$ cat src/rtl/pulse_pattern_gen.sv
// Programmable pulse-train generator: emits num_pulses pulses (or runs forever)
// with configurable high/low phase lengths; all outputs are registered.
module pulse_pattern_gen #(
  parameter int CNT_W = 12
) (
  input  logic             clk,
  input  logic             rst_n,
  input  logic             enb,
  input  logic             start,
  input  logic [CNT_W-1:0] high_len,
  input  logic [CNT_W-1:0] low_len,
  input  logic [CNT_W-1:0] num_pulses,
  output logic             sig_out,
  output logic             rise,
  output logic             busy,
  output logic             done,
  output logic [CNT_W-1:0] pulse_cnt
);

  typedef enum logic [1:0] {
    ST_IDLE = 2'd0,
    ST_HIGH = 2'd1,
    ST_LOW  = 2'd2,
    ST_DONE = 2'd3
  } state_e;

  localparam logic [CNT_W-1:0] ZERO = {CNT_W{1'b0}};
  localparam logic [CNT_W-1:0] ONE  = {{(CNT_W-1){1'b0}}, 1'b1};

  state_e           state_q, state_d;
  logic [CNT_W-1:0] phase_q, phase_d;
  logic [CNT_W-1:0] hlen_q, hlen_d;
  logic [CNT_W-1:0] llen_q, llen_d;
  logic [CNT_W-1:0] npul_q, npul_d;
  logic [CNT_W-1:0] pulse_cnt_q, pulse_cnt_d;
  logic             sig_out_q, sig_out_d;
  logic             rise_q, rise_d;
  logic             busy_q, busy_d;
  logic             done_q, done_d;

  // Next-state and next-output logic; outputs are computed for the state being entered
  always_comb begin
    state_d     = state_q;
    phase_d     = phase_q;
    hlen_d      = hlen_q;
    llen_d      = llen_q;
    npul_d      = npul_q;
    pulse_cnt_d = pulse_cnt_q;
    sig_out_d   = 1'b0;
    rise_d      = 1'b0;
    busy_d      = 1'b0;
    done_d      = 1'b0;

    if (!enb) begin
      state_d     = ST_IDLE;
      phase_d     = ZERO;
      hlen_d      = ZERO;
      llen_d      = ZERO;
      npul_d      = ZERO;
      pulse_cnt_d = ZERO;
    end else begin
      case (state_q)
        ST_IDLE: begin
          if (start) begin
            // Zero lengths are stored as 1 so phase compares never underflow
            hlen_d      = (high_len == ZERO) ? ONE : high_len;
            llen_d      = (low_len == ZERO) ? ONE : low_len;
            npul_d      = num_pulses;
            state_d     = ST_HIGH;
            phase_d     = ZERO;
            pulse_cnt_d = ONE;
            sig_out_d   = 1'b1;
            rise_d      = 1'b1;
            busy_d      = 1'b1;
          end else begin
            state_d = ST_IDLE;
          end
        end
        ST_HIGH: begin
          busy_d = 1'b1;
          if (phase_q == (hlen_q - ONE)) begin
            state_d   = ST_LOW;
            phase_d   = ZERO;
            sig_out_d = 1'b0;
          end else begin
            phase_d   = phase_q + ONE;
            sig_out_d = 1'b1;
          end
        end
        ST_LOW: begin
          busy_d = 1'b1;
          if (phase_q == (llen_q - ONE)) begin
            phase_d = ZERO;
            if ((npul_q == ZERO) || (pulse_cnt_q < npul_q)) begin
              state_d     = ST_HIGH;
              pulse_cnt_d = pulse_cnt_q + ONE;
              sig_out_d   = 1'b1;
              rise_d      = 1'b1;
            end else begin
              state_d = ST_DONE;
              busy_d  = 1'b0;
              done_d  = 1'b1;
            end
          end else begin
            phase_d = phase_q + ONE;
          end
        end
        ST_DONE: begin
          state_d = ST_IDLE;
        end
        default: begin
          state_d     = ST_IDLE;
          phase_d     = ZERO;
          pulse_cnt_d = ZERO;
        end
      endcase
    end
  end

  // State, configuration and output registers
  always_ff @(posedge clk or negedge rst_n) begin
    if (!rst_n) begin
      state_q     <= ST_IDLE;
      phase_q     <= ZERO;
      hlen_q      <= ZERO;
      llen_q      <= ZERO;
      npul_q      <= ZERO;
      pulse_cnt_q <= ZERO;
      sig_out_q   <= 1'b0;
      rise_q      <= 1'b0;
      busy_q      <= 1'b0;
      done_q      <= 1'b0;
    end else begin
      state_q     <= state_d;
      phase_q     <= phase_d;
      hlen_q      <= hlen_d;
      llen_q      <= llen_d;
      npul_q      <= npul_d;
      pulse_cnt_q <= pulse_cnt_d;
      sig_out_q   <= sig_out_d;
      rise_q      <= rise_d;
      busy_q      <= busy_d;
      done_q      <= done_d;
    end
  end

  assign sig_out   = sig_out_q;
  assign rise      = rise_q;
  assign busy      = busy_q;
  assign done      = done_q;
  assign pulse_cnt = pulse_cnt_q;

endmodule
$ cat config.mk
export PLATFORM = ihp-sg13g2
export DESIGN_NAME = pulse_pattern_gen
export DESIGN_NICKNAME = d
export VERILOG_FILES = /design/src/rtl/pulse_pattern_gen.sv
export SDC_FILE = /design/constraint.sdc
export NUM_CORES = 1
export LEC_CHECK = 0
export ABC_AREA = 1
export BUFFER_PORTS_ARGS = -buffer_cell sg13g2_buf_2
export CORE_MARGIN = 35
export CORE_UTILIZATION = 49
export DETAILED_ROUTE_END_ITERATION = 8
export GPL_TIMING_DRIVEN = 1
export PLACE_DENSITY = 0.76
export SYNTH_ARGS = -nofsm -noshare
export SYNTH_HDL_FRONTEND = slang
export SYNTH_SLANG_ARGS = --single-unit
$ cat constraint.sdc
create_clock -name clk -period 4.4 [get_ports clk]
set_input_delay 0.88 -clock clk [delete_from_list [all_inputs] [get_ports clk]]
set_output_delay 0.88 -clock clk [all_outputs]
set_load 0.05 [all_outputs]
==> results by group, run 1 <==
Outcome
  • Status: finished, violations left
  • Failing checks: fanout limit

Placed design
  • RD Place Congestion: 0.4828
  • Placed Instances: 602
  • Post-Place Setup Slack: 2.064 ns
  • PortBufs: 55
  • DP HPWL: 11830 um

Final layout
  • P&R area growth vs syn: 13.80%
  • Post-route insts no fill: 633
  • Nets: 661
  • Fraction of layout cells with a size suffix above 1: 0.1216
  • Commonest non-fill, non-tap cells in the layout: nand2_1, inv_1, dfrbpq_1, buf_2, nor2_1
  • # diodes: 0
  • Most common cell after layout, fill and taps aside: nand2_1

Global route
  • Largest net degree at the start of global routing: 17
  • Global-route wire length before repair: 23520 um
  • Remaining Overflow, GRT: 0
  • GRT Total Usage: 0.05567
  • Initial antenna violation count: 0
  • Number of global-route vias before repair: 3681

Clock network
  • CTS tree: done
  • Clock Latency Late Sink: 0.33 ns
  • Post-CTS setup buffer count: 0
  • Clk pin slew, worst setup/hold paths: 0.03 ns
  • CTS Hold Bufs: 0
  • CTS sink count: 66
  • Clock Path Buffers: 2
  • Post_cts resized: 0
  • H-tree Lvls: 4
  • Cts bufs inserted: 17
  • Clock root cell: buf_4

Critical path
  • Worst EP arrival: 2.39 ns
  • CP Class: reg -> reg
  • Max incr delay on CP: 0.27 ns
  • Crit-path max FO: 8
  • Critical path launch point type: register
  • CP cell instances: nor2_2 > nand4_1 > nor4_2 > nand3_1 > nand2_1 > xnor2_1 > nand3_1 > nand2_2 > nand3_1 > buf_1 > nand2_1 > nand2_1
  • Slowest CP cell: nand3_1
  • CP required: 4.62 ns
  • CP endpoint kind: register

Synth
  • Yosys warnings: 1
  • Synth cell types: 23
  • Synth Register Bits: 66
  • Sequential area share after synthesis: 0.4521
  • Gate Count Post-Synth: 542
  • Prevailing post-synth register cell: dfrbpq_1
  • Cell Area, Synth: 7152 um2
  • Syn Nets: 582
  • Post-Syn Area per Cell: 13.20 um2

Timing
  • RSZ-0062 raised after global routing: false
  • Pins over their fanout limit: 1
  • Final Slew Violations: 0
  • Final setup fails: 0
  • Fin worst setup slack: 2.227 ns
  • Hold Vio Cnt, Final: 0
  • Setup TNS after final layout: 0 ns
  • Fmax: 0.4602 GHz
  • Slew headroom: 0.8830
  • Final Critical Period: 2.173 ns
  • Slew @ Worst Pin: 0.2934 ns
  • Final Skew: 0.004053 ns
  • Period utilisation layout: 0.4939

Floorplanning
  • FP Rows: 31
  • Core area: 14120 um2
  • Tap cells: 0
  • Die W: 190.8 um
  • # IOs: 56
  • Die Y: 190.8 um
  • Starting Density: 0.5066
  • DIE AREA: 36410 um2

Min path
  • Hold Crit Class: reg -> reg

Route
  • Via Count: 3690
  • Drt via density: 5.829
  • Routed wire per std cell: 23.25 um
  • Routed WL: 14720 um
  • Metal4 wire length: 434 um
  • DR pass1 iterations: 4
  • WL Metal3: 5790 um
  • DR DRC count: 0
  • Final ANT Viol Nets: 0
  • DRT iter0 DRCs: 171
  • Metal2 wire length: 8482 um

Power
  • Pwr/cell area: 239.4 nW/um2
  • Maximum vdd ir drop: 5.644 mV
  • Leak: 406.4 nW

Run
  • Max Cap Violations: 0
## cells in the mapped netlist, drive strengths merged, types with 7 or more instances
master	number	area (um2)
nand3	16	145.2
xor2	7	101.6
xnor2	29	420.9
inv	67	364.7
buf	21	168.7
nor2	54	395.5
a21oi	13	117.9
nand4	16	174.2
nand2	174	1274
nor4	9	108.9
nor3	15	136.1
o21ai	45	408.2
dfrbpq	66	3233
## worst max-delay path, delay by kind of cell (launching register included)
kind	cells	cell delay (ns)
xor gates and xnor gates	1	0.11
buffers and inverters	1	0.21
DFF	1	0.22
and+or+nand+nor	10	1.53
## flip-flops by register name, indices dropped and copies added (netlist names)
signal	cells
done	1
llen_q	12
phase_q	12
pulse_cnt	12
state_q	2
hlen_q	12
npul_q	12
sig_out	1
rise	1
busy	1
## final timing paths
path,from,endpoint,slack (ns),cells after the start
setup reg to reg,llen_q[1],pulse_cnt[9],2.23,12
hold reg to reg,phase_q[4],phase_q[4],0.32,2
max in group asynchronous,rst_n,phase_q[11],2.85,4
setup / recovery,llen_q[1],pulse_cnt[9],2.23,12
hold / removal,phase_q[4],phase_q[4],0.32,2
min in group asynchronous,rst_n,rise,0.74,1
## per-stage QoR
stage / cell area, um2 / util / total power [mW] / hold WS, ns
after floorplan: 7152 / - / 1.361 / 0.2841
after global placement: 7671 / 0.5434 / 1.470 / 0.3065
after global routing: 8139 / 0.5765 / 2.051 / 0.3454
after CTS: 8139 / 0.5765 / 1.952 / 0.3230
final: 8139 / 0.5765 / 1.948 / 0.3172
after detailed placement: 7671 / 0.5434 / 1.489 / 0.3138
## cell families after synthesis
group	share of synthesized area
DFF	0.4521
and+or+nand+nor	0.3204
xor gates and xnor gates	0.07306
AOI/OAI and AO/OA	0.07989
buffers and inverters	0.07458
## where the power goes
part / internal, mW / switching (mW) / total, mW
registers: 0.942 / 0.0488 / 0.991
logic: 0.174 / 0.319 / 0.493
clock network: 0.283 / 0.180 / 0.464
## per-layer routing
layer | vias to the layer above | part of all wire | GRT usage
Metal1 | 1936 | - | -
Metal2 | 1675 | 0.58 | 0.1462
Metal3 | 77 | 0.39 | 0.08164
Metal4 | 2 | 0.029 | 0.001789
Metal5 | - | 0.00054 | 0
## layout make-up
class / instances / area, um2
clock buffers: 17 / 391.9
multi-input cells: 388 / 3386
fillers: 810 / 5978
inverters: 67 / 364.7
flip-flops and latches: 66 / 3233
clock inverters: 14 / 76.20
repair buffers: 81 / 687.7
No activity file was read; power rests on OpenSTA's default activity.
==> inputs of run 2 (changes only) <==
Settings changed: PLACE_DENSITY 0.76 to 0.79.
Clock period 4.4 ns to 1.75 ns, I/O delays scaled along.
==> results by group, run 2 (synthesis results as in run 1) <==
Critical path
  • Most frequent cell on the critical path: nand2_1
  • CP Class: reg -> reg
  • Slowest CP cell: dfrbpq_1
  • CP required: 1.96 ns (-2.66 ns)
  • Worst EP arrival: 2.02 ns (-0.37 ns)
  • Max incr delay on CP: 0.24 ns (-0.03 ns)
  • Delay-heaviest family, CP: simple AND/OR/NAND/NOR gates
  • CP cell instances: inv_1 > nor2_1 > nand2_1 > nand2_1 > nor2b_1 > nand2_1 > nor2_1 > nand2_1 > nor2_1 > nand2_1 > nor2_1 > nand3_1 > nand2_2 > nand3_1 > buf_4 > nand2_2 > nand2_1
  • Crit-path max FO: 6 (-2)
  • Critical path launch point type: register
  • CP Buf/Inv Count: 2 (+1)
  • CP endpoint kind: register

Floorplanning
  • Core area: 14120 um2 (unchanged)
  • Die Y: 190.8 um (unchanged)
  • Starting Density: 0.5066 (unchanged)
  • Die W: 190.8 um (unchanged)
  • # IOs: 56 (unchanged)
  • Tap cells: 0 (unchanged)
  • FP Rows: 31 (unchanged)
  • DIE AREA: 36410 um2 (unchanged)

Timing
  • Slew @ Worst Pin: 0.3536 ns (+0.06024 ns)
  • Pins over their fanout limit: 1 (unchanged)
  • Final Slew Violations: 0 (unchanged)
  • Setup TNS after final layout: -0.5876 ns (-0.5876 ns)
  • Fmax: 0.5537 GHz (+20%)
  • Fin worst setup slack: -0.05613 ns (-2.283 ns)
  • RSZ-0062 raised after global routing: true
  • Final Critical Period: 1.806 ns (-0.3668 ns)
  • Slew headroom: 0.8590 (-0.02402)
  • Final Skew: 0.007518 ns (+0.003464 ns)
  • Hold Vio Cnt, Final: 0 (unchanged)
  • Period utilisation layout: 1.032 (+0.5382)
  • Final setup fails: 19 (+19)

Global route
  • Initial antenna violation count: 0 (unchanged)
  • Largest net degree at the start of global routing: 17 (unchanged)
  • Number of global-route vias before repair: 3558 (-3.3%)
  • Global-route wire length before repair: 23020 um (-2.1%)
  • GRT Total Usage: 0.05519 (-0.0004765)
  • Remaining Overflow, GRT: 0 (unchanged)

Route
  • Routed wire per std cell: 23.40 um (+0.65%)
  • DR DRC count: 0 (unchanged)
  • Routed WL: 15470 um (+5.1%)
  • Drt via density: 5.815 (-0.24%)
  • DR pass1 iterations: 4 (unchanged)
  • Via Count: 3844 (+4.2%)
  • Final ANT Viol Nets: 0 (unchanged)
  • DRT iter0 DRCs: 148 (-13%)

Clock network
  • CTS Hold Bufs: 0 (unchanged)
  • CTS tree: done
  • CTS sink count: 66 (unchanged)
  • Clock root cell: buf_4
  • Cts bufs inserted: 17 (unchanged)
  • Clk pin slew, worst setup/hold paths: 0.03 ns (about the same)
  • Clock Path Buffers: 2 (unchanged)
  • H-tree Lvls: 4 (unchanged)
  • Clock Latency Late Sink: 0.34 ns (about the same)

Outcome
  • Failing checks: fanout limit, setup timing
  • Status: finished, violations left

Power
  • Switch Pwr: 1.471 mW (+170%)
  • Clock Power Share: 0.226 (-0.012)
  • Gate power share: 0.289 (+0.036)
  • Maximum vdd ir drop: 11.05 mV (+96%)
  • Sw Share: 0.2868 (+0.005346)
  • Leak: 394.9 nW (-2.8%)
  • Pint: 3.658 mW (+160%)
  • Pwr/cell area: 599.1 nW/um2 (+150%)
  • Post-route total power: 5.130 mW (+160%)
  • Register share of total power: 0.485 (-0.024)

Placed design
  • Post-Place Setup Slack: -0.07127 ns (-2.136 ns)
  • DP HPWL: 11880 um (+0.40%)
  • PortBufs: 55 (unchanged)
  • Placed Area: 7811 um2 (+1.8%)
  • RD Place Congestion: 0.4926 (+2.0%)

Final layout
  • Cell area after layout: 8562 um2 (+5.2%)
  • Fraction of layout cells with a size suffix above 1: 0.1967 (+0.07503)
  • # diodes: 0 (unchanged)
  • Most common cell after layout, fill and taps aside: nand2_1
  • Commonest non-fill, non-tap cells in the layout: nand2_1, inv_1, dfrbpq_1, buf_2, nor2_1
  • Nets: 689 (+4.2%)
  • P&R area growth vs syn: 19.71%

Run
  • Max Cap Violations: 0 (unchanged)

Min path
  • Hold Crit Class: in -> reg
[run 2: cell count changes in the layout (fill, tap and decap cells not counted), sizes merged]
cell	delta
buf	+28
[run 2: power by group through the flow]
stage | Sequential [mW] | Clock (mW) | Combinational, mW
floorplan | 2.53 | 0 | 0.895
CTS | 2.48 | 1.18 | 1.34
global placement | 2.49 | 0 | 1.26
finish | 2.49 | 1.16 | 1.48
global route | 2.51 | 1.24 | 1.64
detailed placement | 2.50 | 0 | 1.30
[run 2: worst register-to-register path, delay by kind of cell (launching register included)]
kind | cells | stage delay [ns]
buf+inv | 2 | 0.23
flops | 1 | 0.24
simple gates | 15 | 1.21
[run 2: final cells by class]
| cell class | count | area [um2] |
|---|---|---|
| Timing Repair Buffer | 109 | 952.6 |
| Clock buffer | 17 | 391.9 |
| Fill cell | 748 | 5556 |
| Clock inverter | 14 | 76.20 |
| Inverter | 67 | 364.7 |
| Sequential cell | 66 | 3241 |
| Multi-Input combinational cell | 388 | 3536 |
[run 2: metal layers]
metal | global-route usage | wire length, um | vias up
Metal1 | - | - | 2000
Metal2 | 0.1477 | 8594 | 1709
Metal3 | 0.07880 | 6053 | 135
Metal4 | 0.001669 | 818 | 0
Metal5 | 0 | 0 | -
[run 2: final timing paths]
kind / start / to / slack [ns] / depth (start not counted)
setup / recovery: phase_q[0] / pulse_cnt[6] / -0.06 / 17
hold / removal: num_pulses[1] / npul_q[1] / 0.18 / 3
setup reg to reg: phase_q[0] / pulse_cnt[6] / -0.06 / 17
hold reg to reg: hlen_q[11] / hlen_q[11] / 0.31 / 2
max in group asynchronous: rst_n / llen_q[8] / 0.98 / 3
min in group asynchronous: rst_n / llen_q[0] / 0.23 / 1
[run 2: metrics by stage]
step / utilization / hold WS [ns] / std cells
after floorplan: - / 0.2841 / 542
after global placement: 0.5533 / 0.3004 / 620
after detailed placement: 0.5533 / 0.3051 / 620
after CTS: 0.5898 / 0.1651 / 655
after global routing: 0.6065 / 0.1382 / 661
final: 0.6065 / 0.1833 / 661
[run 2: what timing repair did]
item,in CTS,in global routing
setup buffers,4,6
setup endpoints to repair,16,29
pin swaps,2,13
gates resized for setup,6,49
==> inputs of run 3 (changes only) <==
Settings changed: CORE_UTILIZATION 49 to 45, CTS_BUF_LIST set to sg13g2_buf_2 sg13g2_buf_4 sg13g2_buf_8, PLACE_DENSITY 0.79 to 0.74.
==> results by group, run 3 (synthesis results as in run 1) <==
Outcome
  • Status: finished, violations left
  • Failing checks: fanout limit, setup timing

Placed design
  • Post-Place Setup Slack: -0.1142 ns (-0.04289 ns)
  • Placed Instances: 623 (+0.48%)
  • DP HPWL: 12070 um (+1.6%)
  • RD Place Congestion: 0.4985 (+1.2%)
  • PortBufs: 55 (unchanged)

Critical path
  • Most frequent cell on the critical path: nand2_2
  • CP Class: reg -> reg
  • CP endpoint kind: register
  • Worst R2R Path Depth: 14 (-3)
  • R2r startpoint: llen_q[0]
  • Reg-to-reg endpoint: phase_q[0]
  • Slowest CP cell: dfrbpq_2
  • CP cell instances: nor2_2 > nand4_1 > nor4_2 > nand3_1 > buf_2 > nand2_2 > xnor2_1 > nand3_1 > nand2_2 > buf_1 > nand2_2 > buf_4 > nand2_1 > nand2_1
  • Crit-path max FO: 8 (+2)
  • Worst EP arrival: 1.97 ns (-0.05 ns)
  • Max incr delay on CP: 0.19 ns (-0.05 ns)
  • Critical path launch point type: register
  • CP required: 1.96 ns (about the same)
  • Setup slack, reg-to-reg: -0.002 ns (+0.05 ns)

Global route
  • Number of global-route vias before repair: 3709 (+4.2%)
  • Global-route layer with the greatest usage: Metal2
  • Initial antenna violation count: 0 (unchanged)
  • Remaining Overflow, GRT: 0 (unchanged)
  • Metal3 Resource Use GR: 0.08067 (+0.001876)
  • Grt Metal4 use: 0 (-0.001669)
  • Largest net degree at the start of global routing: 17 (unchanged)
  • Metal2 usage: 0.1333 (-0.01445)
  • Global-route wire length before repair: 23400 um (+1.7%)
  • GRT Total Usage: 0.05222 (-0.002968)

Clock network
  • Cts bufs inserted: 17 (unchanged)
  • CTS sink count: 66 (unchanged)
  • H-tree Lvls: 4 (unchanged)
  • Clk pin slew, worst setup/hold paths: 0.03 ns (about the same)
  • Clock Path Buffers: 2 (unchanged)
  • Clock Latency Late Sink: 0.33 ns (about the same)
  • Clock root cell: buf_4
  • CTS tree: done

Final layout
  • Flip-flop and latch area: 3242 um2 (about the same)
  • P&R area growth vs syn: 19.61% (about the same)
  • Post-route insts no fill: 668 (+1.1%)
  • Fillers: 870 (+16%)
  • Utilization after layout: 0.5624 (-0.04410)
  • Most common cell after layout, fill and taps aside: nand2_1
  • # diodes: 0 (unchanged)
  • Area of the multi-input gates: 3496 um2 (-1.1%)
  • Fraction of layout cells with a size suffix above 1: 0.1826 (-0.01404)
  • Commonest non-fill, non-tap cells in the layout: nand2_1, inv_1, buf_2, dfrbpq_1, buf_1
  • Nets: 696 (+1.0%)

Route
  • Via Count: 3776 (-1.8%)
  • Drt via density: 5.653 (-2.8%)
  • Routed wire per std cell: 22.64 um (-3.2%)
  • Final ANT Viol Nets: 0 (unchanged)
  • DRT iter0 DRCs: 182 (+23%)
  • Routed WL: 15120 um (-2.2%)
  • DR pass1 iterations: 5 (+1)
  • DR DRC count: 0 (unchanged)

Min path
  • Hold Path Sink: npul_q[4]
  • Hold Crit Class: in -> reg
  • Hold depth: 3 (unchanged)
  • Hold path startpoint: num_pulses[4]

Floorplanning
  • DIE AREA: 38440 um2 (+5.6%)
  • Die W: 196.1 um (+2.8%)
  • Die Y: 196.1 um (+2.8%)
  • Core area: 15210 um2 (+7.7%)
  • Starting Density: 0.4702 (-0.03644)
  • FP Rows: 32 (+3.2%)
  • # IOs: 56 (unchanged)
  • Tap cells: 0 (unchanged)

Timing
  • Final Critical Period: 1.752 ns (-0.05386 ns)
  • Pins over their fanout limit: 1 (unchanged)
  • Slew @ Worst Pin: 0.3244 ns (-0.02928 ns)
  • Fmax: 0.5707 GHz (+3.1%)
  • RSZ-0062 raised after global routing: true
  • Hold Vio Cnt, Final: 0 (unchanged)
  • Period utilisation layout: 1.001 (-0.03078)
  • Final Slew Violations: 0 (unchanged)
  • Fin worst setup slack: -0.002275 ns (+0.05386 ns)
  • Slew headroom: 0.8706 (+0.01168)
  • Fin Hold WS: 0.1829 ns (-0.0004290 ns)
  • Final Skew: 0.003808 ns (-0.003709 ns)
  • Final setup fails: 1 (-18)

Power
  • Post-route total power: 5.097 mW (-0.63%)
  • Leak: 455.7 nW (+15%)
  • Pwr/cell area: 595.8 nW/um2 (-0.55%)
  • Maximum vdd ir drop: 9.421 mV (-15%)

Run
  • Max Cap Violations: 0 (unchanged)
run 3: critical path: cells and delay by family (launching register included):
family | cells | cell delay (ns)
XOR/XNOR | 1 | 0.09
buffers and inverters | 3 | 0.33
flip-flops | 1 | 0.19
AND/OR/NAND/NOR | 10 | 1.01
run 3: how the worst max path moves through the flow:
stage | startpoint | to | depth (start not counted)
detailed placement | llen_q[1] | pulse_cnt[7] | 12
global placement | llen_q[1] | pulse_cnt[8] | 11
finish | llen_q[0] | phase_q[0] | 14
global route | llen_q[0] | phase_q[9] | 18
CTS | llen_q[1] | pulse_cnt[3] | 13
floorplan | pulse_cnt[0] | pulse_cnt[11] | 14
run 3: stage by stage:
step / instance area, um2 / setup TNS, ns
after CTS: 8354 / -0.001079
final: 8555 / -0.002275
after global placement: 7833 / 0
after floorplan: 7152 / 0
after global routing: 8555 / -2.320
after detailed placement: 7833 / -1.150
run 3: area by class of cell:
type / instances / share of cell area
Timing Repair Buffer: 116 / 0.1150
Multi-Input combinational cell: 388 / 0.4087
Clock inverter: 14 / 0.008908
Inverter: 67 / 0.04263
Clock buffer: 17 / 0.04581
Sequential cell: 66 / 0.3790
run 3: what timing repair did:
item | in CTS | in global routing
pin swaps | 3 | 11
resized for setup | 7 | 39
hold buffers | 0 | 0
hold endpoints to repair | 0 | 0
setup buffers | 5 | 10
endpoints found under the setup margin | 22 | 28
run 3: metal layers:
layer	vias up	wire length, um
Metal1	2011	-
Metal4	3	496
Metal5	-	8
Metal2	1680	8442
Metal3	82	6174
run 3: power breakdown:
group / total (mW) / switching, mW / internal, mW
logic: 1.44 / 0.888 / 0.556
registers: 2.49 / 0.119 / 2.37
clock network: 1.16 / 0.448 / 0.712
